File: config.mk
export PLATFORM = asap7
export DESIGN_NAME = regfile_exec_unit
export DESIGN_NICKNAME = d
export VERILOG_FILES = /design/src/rtl/regfile_exec_unit.sv
export SDC_FILE = /design/constraint.sdc
export NUM_CORES = 1
export LEC_CHECK = 0
export BUFFER_PORTS_ARGS = -buffer_cell BUFx3_ASAP7_75t_R
export CAP_MARGIN = 20
export CORE_MARGIN = 1
export CORE_UTILIZATION = 40
export CORNER = TC
export CTS_CLUSTER_SIZE = 30
export DETAILED_ROUTE_END_ITERATION = 6
export PLACE_DENSITY = 0.66
export SKIP_CTS_REPAIR_TIMING = 1
export SLEW_MARGIN = 20
export SYNTH_ARGS = -nofsm -noshare
export SYNTH_HDL_FRONTEND = slang
export SYNTH_SLANG_ARGS = --single-unit
File: constraint.sdc
# times in ps, capacitances in fF
create_clock -name m_clock -period 1570 [get_ports m_clock]
set_input_delay 314 -clock m_clock [delete_from_list [all_inputs] [get_ports m_clock]]
set_output_delay 314 -clock m_clock [all_outputs]
set_load 0.5 [all_outputs]
File: src/rtl/regfile_exec_unit.sv
// ============================================================================
// Module   : regfile_exec_unit
// Purpose  : Execute/write-back stage for the 8x32 register file. It reads two
//            operands, runs an ALU op or an iterative multiply, and writes the
//            result back through the file's write port.
// Option   : REGFILE_EXEC_MUL_EN enables the shift-add multiply path (op=111).
// Revision : 1.0 - initial release
// ============================================================================
`timescale 1ns/1ps
`default_nettype none

module regfile_exec_unit #(
  parameter int WIDTH     = 32,
  parameter int AW        = 3,
  parameter int MUL_CNT_W = 6
) (
  input  logic             m_clock,
  input  logic             p_reset,
  input  logic             start,
  input  logic [2:0]       op,
  input  logic [AW-1:0]    rd,
  input  logic [AW-1:0]    rs1,
  input  logic [AW-1:0]    rs2,
  output logic             busy,
  output logic             done,
  output logic [WIDTH-1:0] result,
  output logic             read_a,
  output logic [AW-1:0]    a_addr,
  output logic             read_b,
  output logic [AW-1:0]    b_addr,
  input  logic [WIDTH-1:0] a,
  input  logic [WIDTH-1:0] b,
  output logic             write,
  output logic [AW-1:0]    in_addr,
  output logic [WIDTH-1:0] in
);

  localparam logic [2:0] OP_ADD = 3'b000;
  localparam logic [2:0] OP_SUB = 3'b001;
  localparam logic [2:0] OP_AND = 3'b010;
  localparam logic [2:0] OP_OR  = 3'b011;
  localparam logic [2:0] OP_XOR = 3'b100;
  localparam logic [2:0] OP_SLL = 3'b101;
  localparam logic [2:0] OP_SRL = 3'b110;
  localparam logic [2:0] OP_MUL = 3'b111;

  if (MUL_CNT_W < $clog2(WIDTH) + 1) begin : g_cnt_w_check
    $error("MUL_CNT_W too narrow for WIDTH");
  end

`ifdef REGFILE_EXEC_MUL_EN
  typedef enum logic [2:0] {IDLE, READ, EXEC, MUL, WB} state_t;
  localparam logic [MUL_CNT_W-1:0] MUL_LAST = MUL_CNT_W'(WIDTH - 1);
  logic [MUL_CNT_W-1:0] cnt;
  logic [WIDTH-1:0]     mul_sum;
`else
  typedef enum logic [2:0] {IDLE, READ, EXEC, WB} state_t;
`endif

  state_t           state;
  logic [2:0]       op_q;
  logic [AW-1:0]    rd_q;
  logic [WIDTH-1:0] opa;
  logic [WIDTH-1:0] opb;
  logic [WIDTH-1:0] acc;
  logic [WIDTH-1:0] alu;

  always_comb begin
    alu = '0;
    case (op_q)
      OP_ADD:  alu = opa + opb;
      OP_SUB:  alu = opa - opb;
      OP_AND:  alu = opa & opb;
      OP_OR:   alu = opa | opb;
      OP_XOR:  alu = opa ^ opb;
      OP_SLL:  alu = opa << opb[4:0];
      OP_SRL:  alu = opa >> opb[4:0];
      default: alu = '0;
    endcase
  end

`ifdef REGFILE_EXEC_MUL_EN
  // opa is the shifting multiplicand, opb the shifting multiplier
  assign mul_sum = acc + (opb[0] ? opa : '0);
`endif

  // Outputs are registered: each is set on the edge entering its state.
  always_ff @(posedge m_clock or posedge p_reset) begin
    if (p_reset) begin
      state   <= IDLE;
      op_q    <= '0;
      rd_q    <= '0;
      opa     <= '0;
      opb     <= '0;
      acc     <= '0;
      busy    <= 1'b0;
      done    <= 1'b0;
      result  <= '0;
      read_a  <= 1'b0;
      a_addr  <= '0;
      read_b  <= 1'b0;
      b_addr  <= '0;
      write   <= 1'b0;
      in_addr <= '0;
      in      <= '0;
`ifdef REGFILE_EXEC_MUL_EN
      cnt     <= '0;
`endif
    end else begin
      done <= 1'b0;
      case (state)
        IDLE: begin
          if (start) begin
            op_q   <= op;
            rd_q   <= rd;
            read_a <= 1'b1;
            a_addr <= rs1;
            read_b <= 1'b1;
            b_addr <= rs2;
            busy   <= 1'b1;
            state  <= READ;
          end
        end
        READ: begin
          read_a <= 1'b0;
          read_b <= 1'b0;
          a_addr <= '0;
          b_addr <= '0;
          opa    <= a;
          opb    <= b;
          if (op_q == OP_MUL) begin
`ifdef REGFILE_EXEC_MUL_EN
            acc   <= '0;
            cnt   <= '0;
            state <= MUL;
`else
            done  <= 1'b1;
            state <= EXEC;
`endif
          end else begin
            state <= EXEC;
          end
        end
        EXEC: begin
          if (op_q == OP_MUL) begin
            // Multiply not built: completion already flagged, nothing to write
            busy  <= 1'b0;
            state <= IDLE;
          end else begin
            acc     <= alu;
            write   <= 1'b1;
            in_addr <= rd_q;
            in      <= alu;
            done    <= 1'b1;
            state   <= WB;
          end
        end
`ifdef REGFILE_EXEC_MUL_EN
        MUL: begin
          acc <= mul_sum;
          opa <= opa << 1;
          opb <= opb >> 1;
          cnt <= cnt + 1'b1;
          if (cnt == MUL_LAST) begin
            write   <= 1'b1;
            in_addr <= rd_q;
            in      <= mul_sum;
            done    <= 1'b1;
            state   <= WB;
          end
        end
`endif
        WB: begin
          write   <= 1'b0;
          in_addr <= '0;
          in      <= '0;
          result  <= acc;
          busy    <= 1'b0;
          state   <= IDLE;
        end
        default: state <= IDLE;
      endcase
    end
  end

endmodule

`default_nettype wire
==> results of run 1 <==
[layout make-up]
type,count,area (sq um),share of cell area
clock buffers,18,5.511,0.02034
clock inverters,14,2.960,0.01092
inverters,141,6.255,0.02308
multi-input cells,1441,158.1,0.5834
flip-flops and latches,181,68.61,0.2532
well taps,182,5.307,0.01959
tie cells,181,7.917,0.02922
repair buffers,178,16.33,0.06027
[logic make-up (layout without fill, tap and decap cells)]
kind of cell	count (synthesis)	after routing
AOI/OAI and AO/OA	724	724
and+or+nand+nor	564	564
DFF	181	181
xor gates and xnor gates	107	107
other	1	181
buffers and inverters	317	351
adders and majority gates	46	46
[through the flow]
step / cell area, sq um / hold WS (ps) / setup WS, ps / std cells
after floorplan: 253.9 / 54.76 / 761.6 / 2120
after global placement: 261.5 / 57.66 / 928.4 / 2301
after detailed placement: 261.5 / 58.36 / 921.5 / 2301
after CTS: 270.0 / 57.88 / 912.7 / 2333
after global routing: 271.0 / 59.15 / 887.2 / 2336
final: 271.0 / 58.08 / 900.0 / 2336
[synth_stat cells, types with 7 or more instances]
| cell type | count |
|---|---|
| AND3x1 | 39 |
| NOR2x1 | 48 |
| OR2x2 | 75 |
| AO22x1 | 9 |
| AND2x2 | 112 |
| AND5x1 | 14 |
| OR3x1 | 61 |
| XOR2x2 | 21 |
| INVx1 | 141 |
| OA211x2 | 86 |
| OAI22x1 | 29 |
| AOI22x1 | 7 |
| OA31x2 | 11 |
| OR4x1 | 10 |
| AO211x2 | 7 |
| DFFASRHQNx1 | 181 |
| AND4x1 | 21 |
| OA21x2 | 208 |
| OA22x2 | 15 |
| MAJx2 | 45 |
| BUFx2 | 169 |
| OAI21x1 | 47 |
| NAND2x1 | 163 |
| AO21x1 | 174 |
| OA222x2 | 18 |
| XNOR2x2 | 84 |
| AO221x1 | 9 |
| NAND3x1 | 9 |
| AOI211x1 | 8 |
| AOI21x1 | 54 |
| AO32x1 | 22 |
[routing by layer]
| layer | vias to the layer above | share of wire |
|---|---|---|
| M7 | - | 0.00071 |
| M6 | 6 | 0.00014 |
| M5 | 8 | 0.031 |
| M4 | 182 | 0.13 |
| M3 | 1610 | 0.46 |
| M2 | 10970 | 0.38 |
| M1 | 7063 | - |
[state kept, by name, indices dropped and copies added (netlist names)]
name and cells:
a_addr 3, acc 32, b_addr 3, busy 1, done 1, in 32
in_addr 3, op_q 3, opa 32, opb 32, rd_q 3, read_b 1
result 32, state 2, write 1
[path summary, 6_finish.rpt]
kind / to / startpoint / slack [ps]
worst max-delay path: in[12] / op_q[2] / 900
worst min-delay path: in[12] / in[12] / 58
worst max register to register: in[12] / op_q[2] / 900
worst min register to register: in[12] / in[12] / 58
max in group asynchronous: opa[15] / p_reset / 1141
min in group asynchronous: result[23] / p_reset / 248
[cell usage in the layout (no fill, tap or decap), types with 21 or more instances in the layout]
master,synthesis,final
AND2x2,112,112
AND3x1,39,39
AND4x1,21,21
AO21x1,174,174
AO32x1,22,22
AOI21x1,54,54
BUFx3,3,174
DFFASRHQNx1,181,181
INVx1,141,137
MAJx2,45,45
NAND2x1,163,163
NOR2x1,48,48
OA211x2,86,86
OA21x2,208,208
OAI21x1,47,47
OAI22x1,29,29
OR2x2,75,75
OR3x1,61,61
TIEHIx1,1,181
XNOR2x2,84,84
XOR2x2,21,21
==> run_results.csv, run 1 <==
group,metric,value,unit
global_routing,grt_use_m2,0.2802,
route,viasPerCell,8.493,
timing,max_freq,1492,MHz
route,drcViolationCount,0,
final_layout,fillCellCount,3082,
critical_path,worst_path_most_repeated_cell,"AO21x1",
placement,dp_hpwl,5.415,mm
synthesis,syn_area,246.0,sq um
placement,port_buffers,156,
final_layout,drive_above_1_share,0.4248,
cts,cts_buffer_depth,2,
global_routing,grt_busiest_layer,"M2",
flow_run,cap_violations,0,
timing,min_period_over_period,0.4268,
synthesis,netlist.area_leader.share,0.2789,
final_layout,syn_to_final_growth,10.15,%
critical_path,cp-end-kind,"flop",
floorplanning,dieWidth,26.80,um
synthesis,yosysTopAreaCell,"DFFASRHQNx1",
timing,layout_min_cycle_time,670.0,ps
global_routing,gr-usage-m4,0.03987,
route,route.m3.wl,3.225,mm
cts,cts_buffers,17,
synthesis,yosys.area_share.simple,0.2099,
cts,insertion_delay,87,ps
route,m2_length,2.643,mm
route,m4_length,906,um
route,vias,19840,
global_routing,grt_pass1_vias,16780,
floorplanning,initial_core_util,0.4048,
timing,final-setup-viol-count,0,
critical_path,setup.worst_path.class,"flop to flop",
min_path,hp-class,"flop to flop",
final_layout,antenna_cells,0,
synthesis,synth_fa_ha_area_frac,0.02483,
global_routing,grt_util_all_layers,0.1143,
route,drtIter0Drc,626,
critical_path,cp_top_family,"compound AO/OA/AOI/OAI gates",
global_routing,grt_max_degree,101,
synthesis,avgSynthCellArea,0.1268,sq um
critical_path,reg2reg_depth,14,
synthesis,syn_inst,1940,
cts,cts.sinks,181,
synthesis,synth_comb_area_leader,"compound AO/OA/AOI/OAI gates",
synthesis,synth_seq_cells,181,
synthesis,synthFlopType,"DFFASRHQNx1",
floorplanning,ioPinCount,157,
critical_path,critPathLaunchType,"flop",
outcome,status,"finished clean",
synthesis,yosys_warnings,1,
final_layout,utilization,0.4459,
synthesis,synth.area.top_cells,"DFFASRHQNx1 28%, OA21x2 8.6%, AO21x1 6.2%",
critical_path,required,1623,ps
synthesis,ys_seq_area_frac,0.2789,
min_path,whs_path_depth,1,
timing,clock_skew,11.34,ps
floorplanning,die_area,718.1,sq um
critical_path,crit_slowest_cell,"DFFASRHQNx1",
critical_path,cpPeakStageDelay,134,ps
timing,maxSlewViolCount,0,
floorplanning,coreArea,607.7,sq um
timing,slew_headroom,0.2096,
timing,final-hold-violation-count,0,
synthesis,synth_compound_area_frac,0.3380,
final_layout,nNetsFinal,2221,
cts,root_buffer,"BUFx8",
timing,tightest_slew,252.9,ps
critical_path,cp_max_fo,28,
timing,grt_setup_unrepaired,"no",
synthesis,async_flop_share,1.000,
synthesis,synth_xor_area_frac,0.06988,
critical_path,arrival,723,ps
critical_path,cp_cell_sequence,"INVx1 > OA31x2 > NOR2x1 > FAx1 > NAND2x1 > AND2x2 > AO21x1 > AO21x1 > AO21x1 > AO21x1 > AND2x2 > XNOR2x2 > AOI221x1 > OAI22x1",
route,wl_per_cell,2.997,um
route,ant_nets,0,
cts,cts_max_level,4,
floorplanning,num_rows,91,
placement,routabilityCongestion,0.6519,
floorplanning,die_h,26.80,um
route,routed_wl,7.002,mm
critical_path,critPathBufInv,1,
global_routing,grt_overflow,0,
route,drtPass1Iterations,4,
global_routing,m3_usage,0.2136,
timing,setup_tns,0,ps
synthesis,synth_cell_types,52,
critical_path,crit_cells,14,
cts,cts_tree,"done",
cts,cts.clk_slew.worst_paths,16,ps
global_routing,grt_pass1_wl,10.26,mm
Power of run 1 is not shown: default switching activity piles up to over one toggle a cycle in this logic, so the estimate is an artifact.
==> inputs of run 2 (changes only) <==
ABC_AREA = 1   (was default)
clock period = 650 ps   (was 1570 ps; I/O delays follow)
==> run 2 against run 1 <==
  * Non-clock buffer count increased by 10
  * Clock skew increased by 0.20 ps
  * Synthesized cell count increased by 14%
  * Routed wire length decreased by 1.5%
  * Die area increased by 3.0%
  * First-iteration DRC count decreased by 34%
  * Worst setup slack got worse by 830 ps
  * Count of clock-buffer cells in the layout increased by 2
  * Final cell count increased by 16%
  * Highest routed layer is now M6
==> run_results.csv, run 2 <==
group,metric,value,unit
placement,port_buffers,156,
critical_path,setup.worst_path.class,"flop to flop",
outcome,status,"finished clean",
synthesis,yosysMostFrequentCell,"AO21x1",
global_routing,grt_util_all_layers,0.1116,
final_layout,most-common-layout-cells,"317 x AO21x1, 315 x NOR2x1, 287 x INVx1",
global_routing,grt_overflow,0,
cts,cts_buffers,17,
cts,cts.sinks,181,
route,wl_per_cell,2.554,um
synthesis,synth_common_cells,"317 x AO21x1, 315 x NOR2x1, 291 x INVx1",
synthesis,synth_cell_types,42,
floorplanning,initial_core_util,0.4019,
timing,final-hold-violation-count,0,
min_path,hp-class,"flop to flop",
route,routed.top_layer,"M6",
timing,final-setup-viol-count,0,
critical_path,critPathLaunchType,"flop",
timing,maxSlewViolCount,0,
synthesis,synth.area.top_cells,"DFFASRHQNx1 27%, AO21x1 11%, NOR2x1 11%",
final_layout,fillCellCount,3276,
synthesis,avgSynthCellArea,0.1144,sq um
route,route.m3.wl,3.193,mm
timing,max_freq,1728,MHz
floorplanning,ioPinCount,157,
floorplanning,num_rows,93,
flow_run,cap_violations,0,
floorplanning,die_h,27.20,um
route,drtPass1Iterations,4,
min_path,whs_path_depth,1,
global_routing,grt_pass1_vias,17930,
synthesis,yosys_warnings,1,
cts,insertion_delay,86,ps
cts,cts_tree,"done",
route,viasPerCell,7.543,
route,routed_wl,6.900,mm
global_routing,grt_pass1_wl,10.21,mm
timing,grt_setup_unrepaired,"no",
cts,cts_buffer_depth,2,
cts,root_buffer,"BUFx8",
floorplanning,dieWidth,27.20,um
final_layout,drive_above_1_share,0.1960,
timing,min_period_over_period,0.8904,
timing,setup_tns,0,ps
route,m4_length,825,um
floorplanning,die_area,739.6,sq um
floorplanning,coreArea,631.9,sq um
route,drtIter0Drc,412,
synthesis,synthFlopType,"DFFASRHQNx1",
synthesis,async_flop_share,1.000,
timing,slew_headroom,0.2496,
critical_path,cp_max_fo,16,
critical_path,arrival,638,ps
cts,cts_max_level,4,
route,drcViolationCount,0,
cts,cts.clk_slew.worst_paths,17,ps
synthesis,netlist.area_leader.share,0.2702,
placement,routabilityCongestion,0.6673,
timing,clock_skew,11.53,ps
final_layout,final_common_cell,"AO21x1",
synthesis,synth_seq_cells,181,
final_layout,instances_no_fill,2702,
critical_path,cp-end-kind,"flop",
synthesis,syn_area,253.9,sq um
timing,layout_min_cycle_time,578.7,ps
global_routing,grt_max_degree,91,
final_layout,syn_to_final_growth,11.23,%
final_layout,nNetsFinal,2536,
synthesis,ys_seq_area_frac,0.2702,
route,ant_nets,0,
final_layout,antenna_cells,0,
critical_path,required,709,ps
placement,dp.cells,2668,
critical_path,reg2reg_depth,17,
synthesis,yosysTopAreaCell,"DFFASRHQNx1",
route,vias,20380,
timing,tightest_slew,240.1,ps
synthesis,syn_inst,2219,
placement,dp_hpwl,5.556,mm
final_layout,utilization,0.4470,
route,m2_length,2.626,mm
[run 2: cell count changes after synthesis, moves of 72 or more]
| cell | previous run | this run |
|---|---|---|
| NOR2x1 | 48 | 315 |
| OA21x2 | 208 | 57 |
| INVx1 | 141 | 291 |
| AO21x1 | 174 | 317 |
| OAI21x1 | 47 | 157 |
| XNOR2x2 | 84 | 2 |
| OA211x2 | 86 | 12 |
| NAND2x1 | 163 | 236 |
| AOI21x1 | 54 | 126 |
[run 2: path summary, 6_finish.rpt]
kind / from / to / slack, ps
max in group asynchronous: p_reset / opb[30] / 417
hold reg to reg: in[2] / in[2] / 57
min in group asynchronous: p_reset / result[30] / 70
setup / recovery: op_q[2] / acc[21] / 71
hold / removal: in[2] / in[2] / 57
setup reg to reg: op_q[2] / acc[21] / 71
[run 2: critical path, cell delays in order (launching register included)]
cell and delay [ps]:
DFFASRHQNx1 87, AND2x4 46, NAND2x2 46, BUFx3 50, OAI21x1 25, XOR2x2 44, NAND2x1 20, NAND2x1 24
NAND2x1 17, INVx1 21, NAND2x1 22, NOR2x1 18, OAI21x1 19, INVx1 15, NOR2x1 12, XOR2x2 35
AOI21x1 15, OAI21x1 17
[run 2: kinds of logic (layout without fill, tap and decap cells)]
| kind of cell | Yosys count | in the layout | share of synthesized area |
|---|---|---|---|
| and+or+nand+nor | 792 | 792 | 0.2925 |
| AOI/OAI and AO/OA | 757 | 757 | 0.3159 |
| adders and majority gates | 7 | 7 | 0.003904 |
| other | 1 | 181 | 0.0001723 |
| buffers and inverters | 449 | 519 | 0.09704 |
| xor gates and xnor gates | 32 | 32 | 0.02033 |
| DFF | 181 | 181 | 0.2702 |
[run 2: final cells by class]
type | instances | area (sq um) | share of cell area
multi-input combinational | 1588 | 160.6 | 0.5687
sequential | 181 | 68.61 | 0.2429
timing repair buffer | 188 | 17.44 | 0.06174
inverter | 299 | 13.31 | 0.04713
tie | 181 | 7.917 | 0.02803
tap | 233 | 6.794 | 0.02406
clock buffer | 20 | 5.628 | 0.01993
clock inverter | 12 | 2.114 | 0.007485
[run 2: metrics by stage]
step | worst slack (ps) | area (sq um) | hold slack [ps]
CTS | 73.38 | 281.8 | 55.03
global route | 50.99 | 282.4 | 55.89
detailed placement | 86.90 | 274.1 | 57.38
finish | 71.27 | 282.4 | 56.81
global placement | 95.71 | 274.1 | 57.10
floorplan | 25.64 | 261.8 | 54.90
[run 2: metal layers]
metal  vias up  track usage
M7           -            0
M6           0            0
M1        7502            -
M4         200      0.03549
M2       11240       0.2712
M3        1438       0.2114
M5           2      0.03007
Power of run 2 is left out for the same reason.
==> inputs of run 3 (changes only) <==
CORE_MARGIN = 1.5   (was 1)
PLACE_DENSITY = 0.69   (was 0.66)
==> run 3 against run 2 <==
  * Count of clock-buffer cells in the layout fell by 3
  * Clock skew down 2.1 ps
  * First-iteration DRC count rose by 35%
  * Register-to-register slack worse by 9 ps
  * Final area up 0.45%
==> run_results.csv, run 3 (synthesized netlist as in run 2, its figures left out) <==
group,metric,value,unit
outcome,status,"finished clean",
final_layout,fillCellCount,3163,
critical_path,critPathLaunchType,"flop",
floorplanning,ioPinCount,157,
global_routing,grt_util_all_layers,0.1039,
critical_path,ff2ff_setup_slack,63,ps
timing,max_freq,1703,MHz
global_routing,grt_max_degree,91,
timing,tightest_slew,242.1,ps
min_path,hp-class,"flop to flop",
floorplanning,dieWidth,28.20,um
global_routing,grt_overflow,0,
cts,cts_max_level,4,
floorplanning,die_h,28.20,um
final_layout,syn_to_final_growth,11.74,%
route,viasPerCell,7.568,
route,ant_nets,0,
cts,cts_buffer_depth,2,
critical_path,setup.worst_path.class,"flop to flop",
cts,cts_tree,"done",
critical_path,cpPeakStageDelay,86,ps
cts,cts_buffers,17,
global_routing,grt_pass1_wl,10.27,mm
route,wl_per_cell,2.583,um
route,drtPass1Iterations,4,
critical_path,arrival,645,ps
final_layout,final_area,283.7,sq um
route,routed_wl,6.980,mm
placement,routabilityCongestion,0.6653,
floorplanning,initial_core_util,0.4062,
critical_path,worst_path_most_repeated_cell,"NAND2x1",
placement,dp_hpwl,5.619,mm
critical_path,r2r_end,"in[31]",
critical_path,cp-end-kind,"flop",
critical_path,critPathBufInv,2,
cts,insertion_delay,88,ps
final_layout,drive_above_1_share,0.1967,
cts,root_buffer,"BUFx8",
timing,layout_min_cycle_time,587.2,ps
critical_path,crit_start,"op_q[1]",
route,vias,20450,
flow_run,cap_violations,0,
critical_path,crit_slowest_cell,"DFFASRHQNx1",
route,drtIter0Drc,557,
cts,cts.clk_slew.worst_paths,15,ps
floorplanning,coreArea,625.1,sq um
floorplanning,num_rows,92,
critical_path,cp_top_family,"simple AND/OR/NAND/NOR gates",
timing,slew_headroom,0.2433,
final_layout,final_common_cell,"AO21x1",
critical_path,crit_cells,18,
critical_path,crit-reg2reg-launch,"op_q[1]",
timing,final-hold-violation-count,0,
timing,clock_skew,9.401,ps
timing,grt_setup_unrepaired,"no",
final_layout,nNetsFinal,2538,
route,drcViolationCount,0,
floorplanning,die_area,795.0,sq um
critical_path,cp_cell_sequence,"AND2x4 > NAND2x2 > BUFx3 > NAND2x1 > XOR2x2 > NAND2x1 > NAND2x1 > NAND2x1 > INVx1 > AOI21x1 > NOR2x1 > NAND2x1 > NAND2x1 > NAND2x1 > NAND2x1 > AOI21x1 > AOI21x1 > OAI21x1",
timing,min_period_over_period,0.9034,
timing,setup_tns,0,ps
global_routing,grt_pass1_vias,17840,
critical_path,cp_max_fo,18,
placement,port_buffers,156,
placement,place_area,274.3,sq um
cts,cts.sinks,181,
critical_path,required,708,ps
final_layout,most-common-layout-cells,"317 x AO21x1, 315 x NOR2x1, 287 x INVx1",
timing,final-setup-viol-count,0,
critical_path,crit_end,"in[31]",
critical_path,reg2reg_depth,18,
final_layout,antenna_cells,0,
timing,maxSlewViolCount,0,
run 3: cell type report:
type | count | area (sq um) | share of cell area
Tap cell | 231 | 6.736 | 0.02374
Clock buffer | 17 | 5.307 | 0.01871
Tie cell | 181 | 7.917 | 0.02790
Sequential cell | 181 | 68.61 | 0.2418
Inverter | 299 | 13.31 | 0.04692
Clock inverter | 15 | 3.718 | 0.01310
Timing Repair Buffer | 190 | 17.50 | 0.06166
Multi-Input combinational cell | 1588 | 160.6 | 0.5661
run 3: worst min-delay path by stage:
stage / startpoint / end / slack, ps / cells past startpoint
after global routing: p_reset / rd_q[1] / 53 / 2
after detailed placement: in[2] / in[2] / 57 / 1
after global placement: in[2] / in[2] / 57 / 1
final: rd_q[2] / in_addr[2] / 54 / 1
after floorplan: in[1] / in[1] / 55 / 1
after CTS: rd_q[2] / in_addr[2] / 54 / 1
run 3: per-layer routing:
metal | global-route usage | routed length [um] | up-vias
M7 | 0 | 0 | -
M6 | 0 | 1 | 0
M5 | 0.02930 | 268 | 4
M4 | 0.04687 | 1011 | 188
M3 | 0.1930 | 3186 | 1638
M2 | 0.2419 | 2513 | 11110
M1 | - | - | 7506
run 3: worst register-to-register path, delay by kind of cell, from the launching register on:
family | cells | stage delay, ps
xor gates and xnor gates | 1 | 42
DFF | 1 | 86
buffers and inverters | 2 | 71
AOI/OAI and AO/OA | 4 | 73
and+or+nand+nor | 11 | 287
run 3: metrics by stage:
| stage | util | instances | hold WS [ps] | setup slack [ps] |
|---|---|---|---|---|
| 2_1_floorplan | - | 2399 | 54.90 | 25.64 |
| 3_3_place_gp | 0.4388 | 2669 | 56.89 | 87.29 |
| 3_5_place_dp | 0.4388 | 2669 | 56.90 | 77.40 |
| 4_1_cts | 0.4532 | 2701 | 54.17 | 72.16 |
| 5_1_grt | 0.4539 | 2702 | 53.02 | 46.03 |
| 6_report | 0.4539 | 2702 | 54.36 | 62.77 |
Power of run 3 is left out for the same reason.
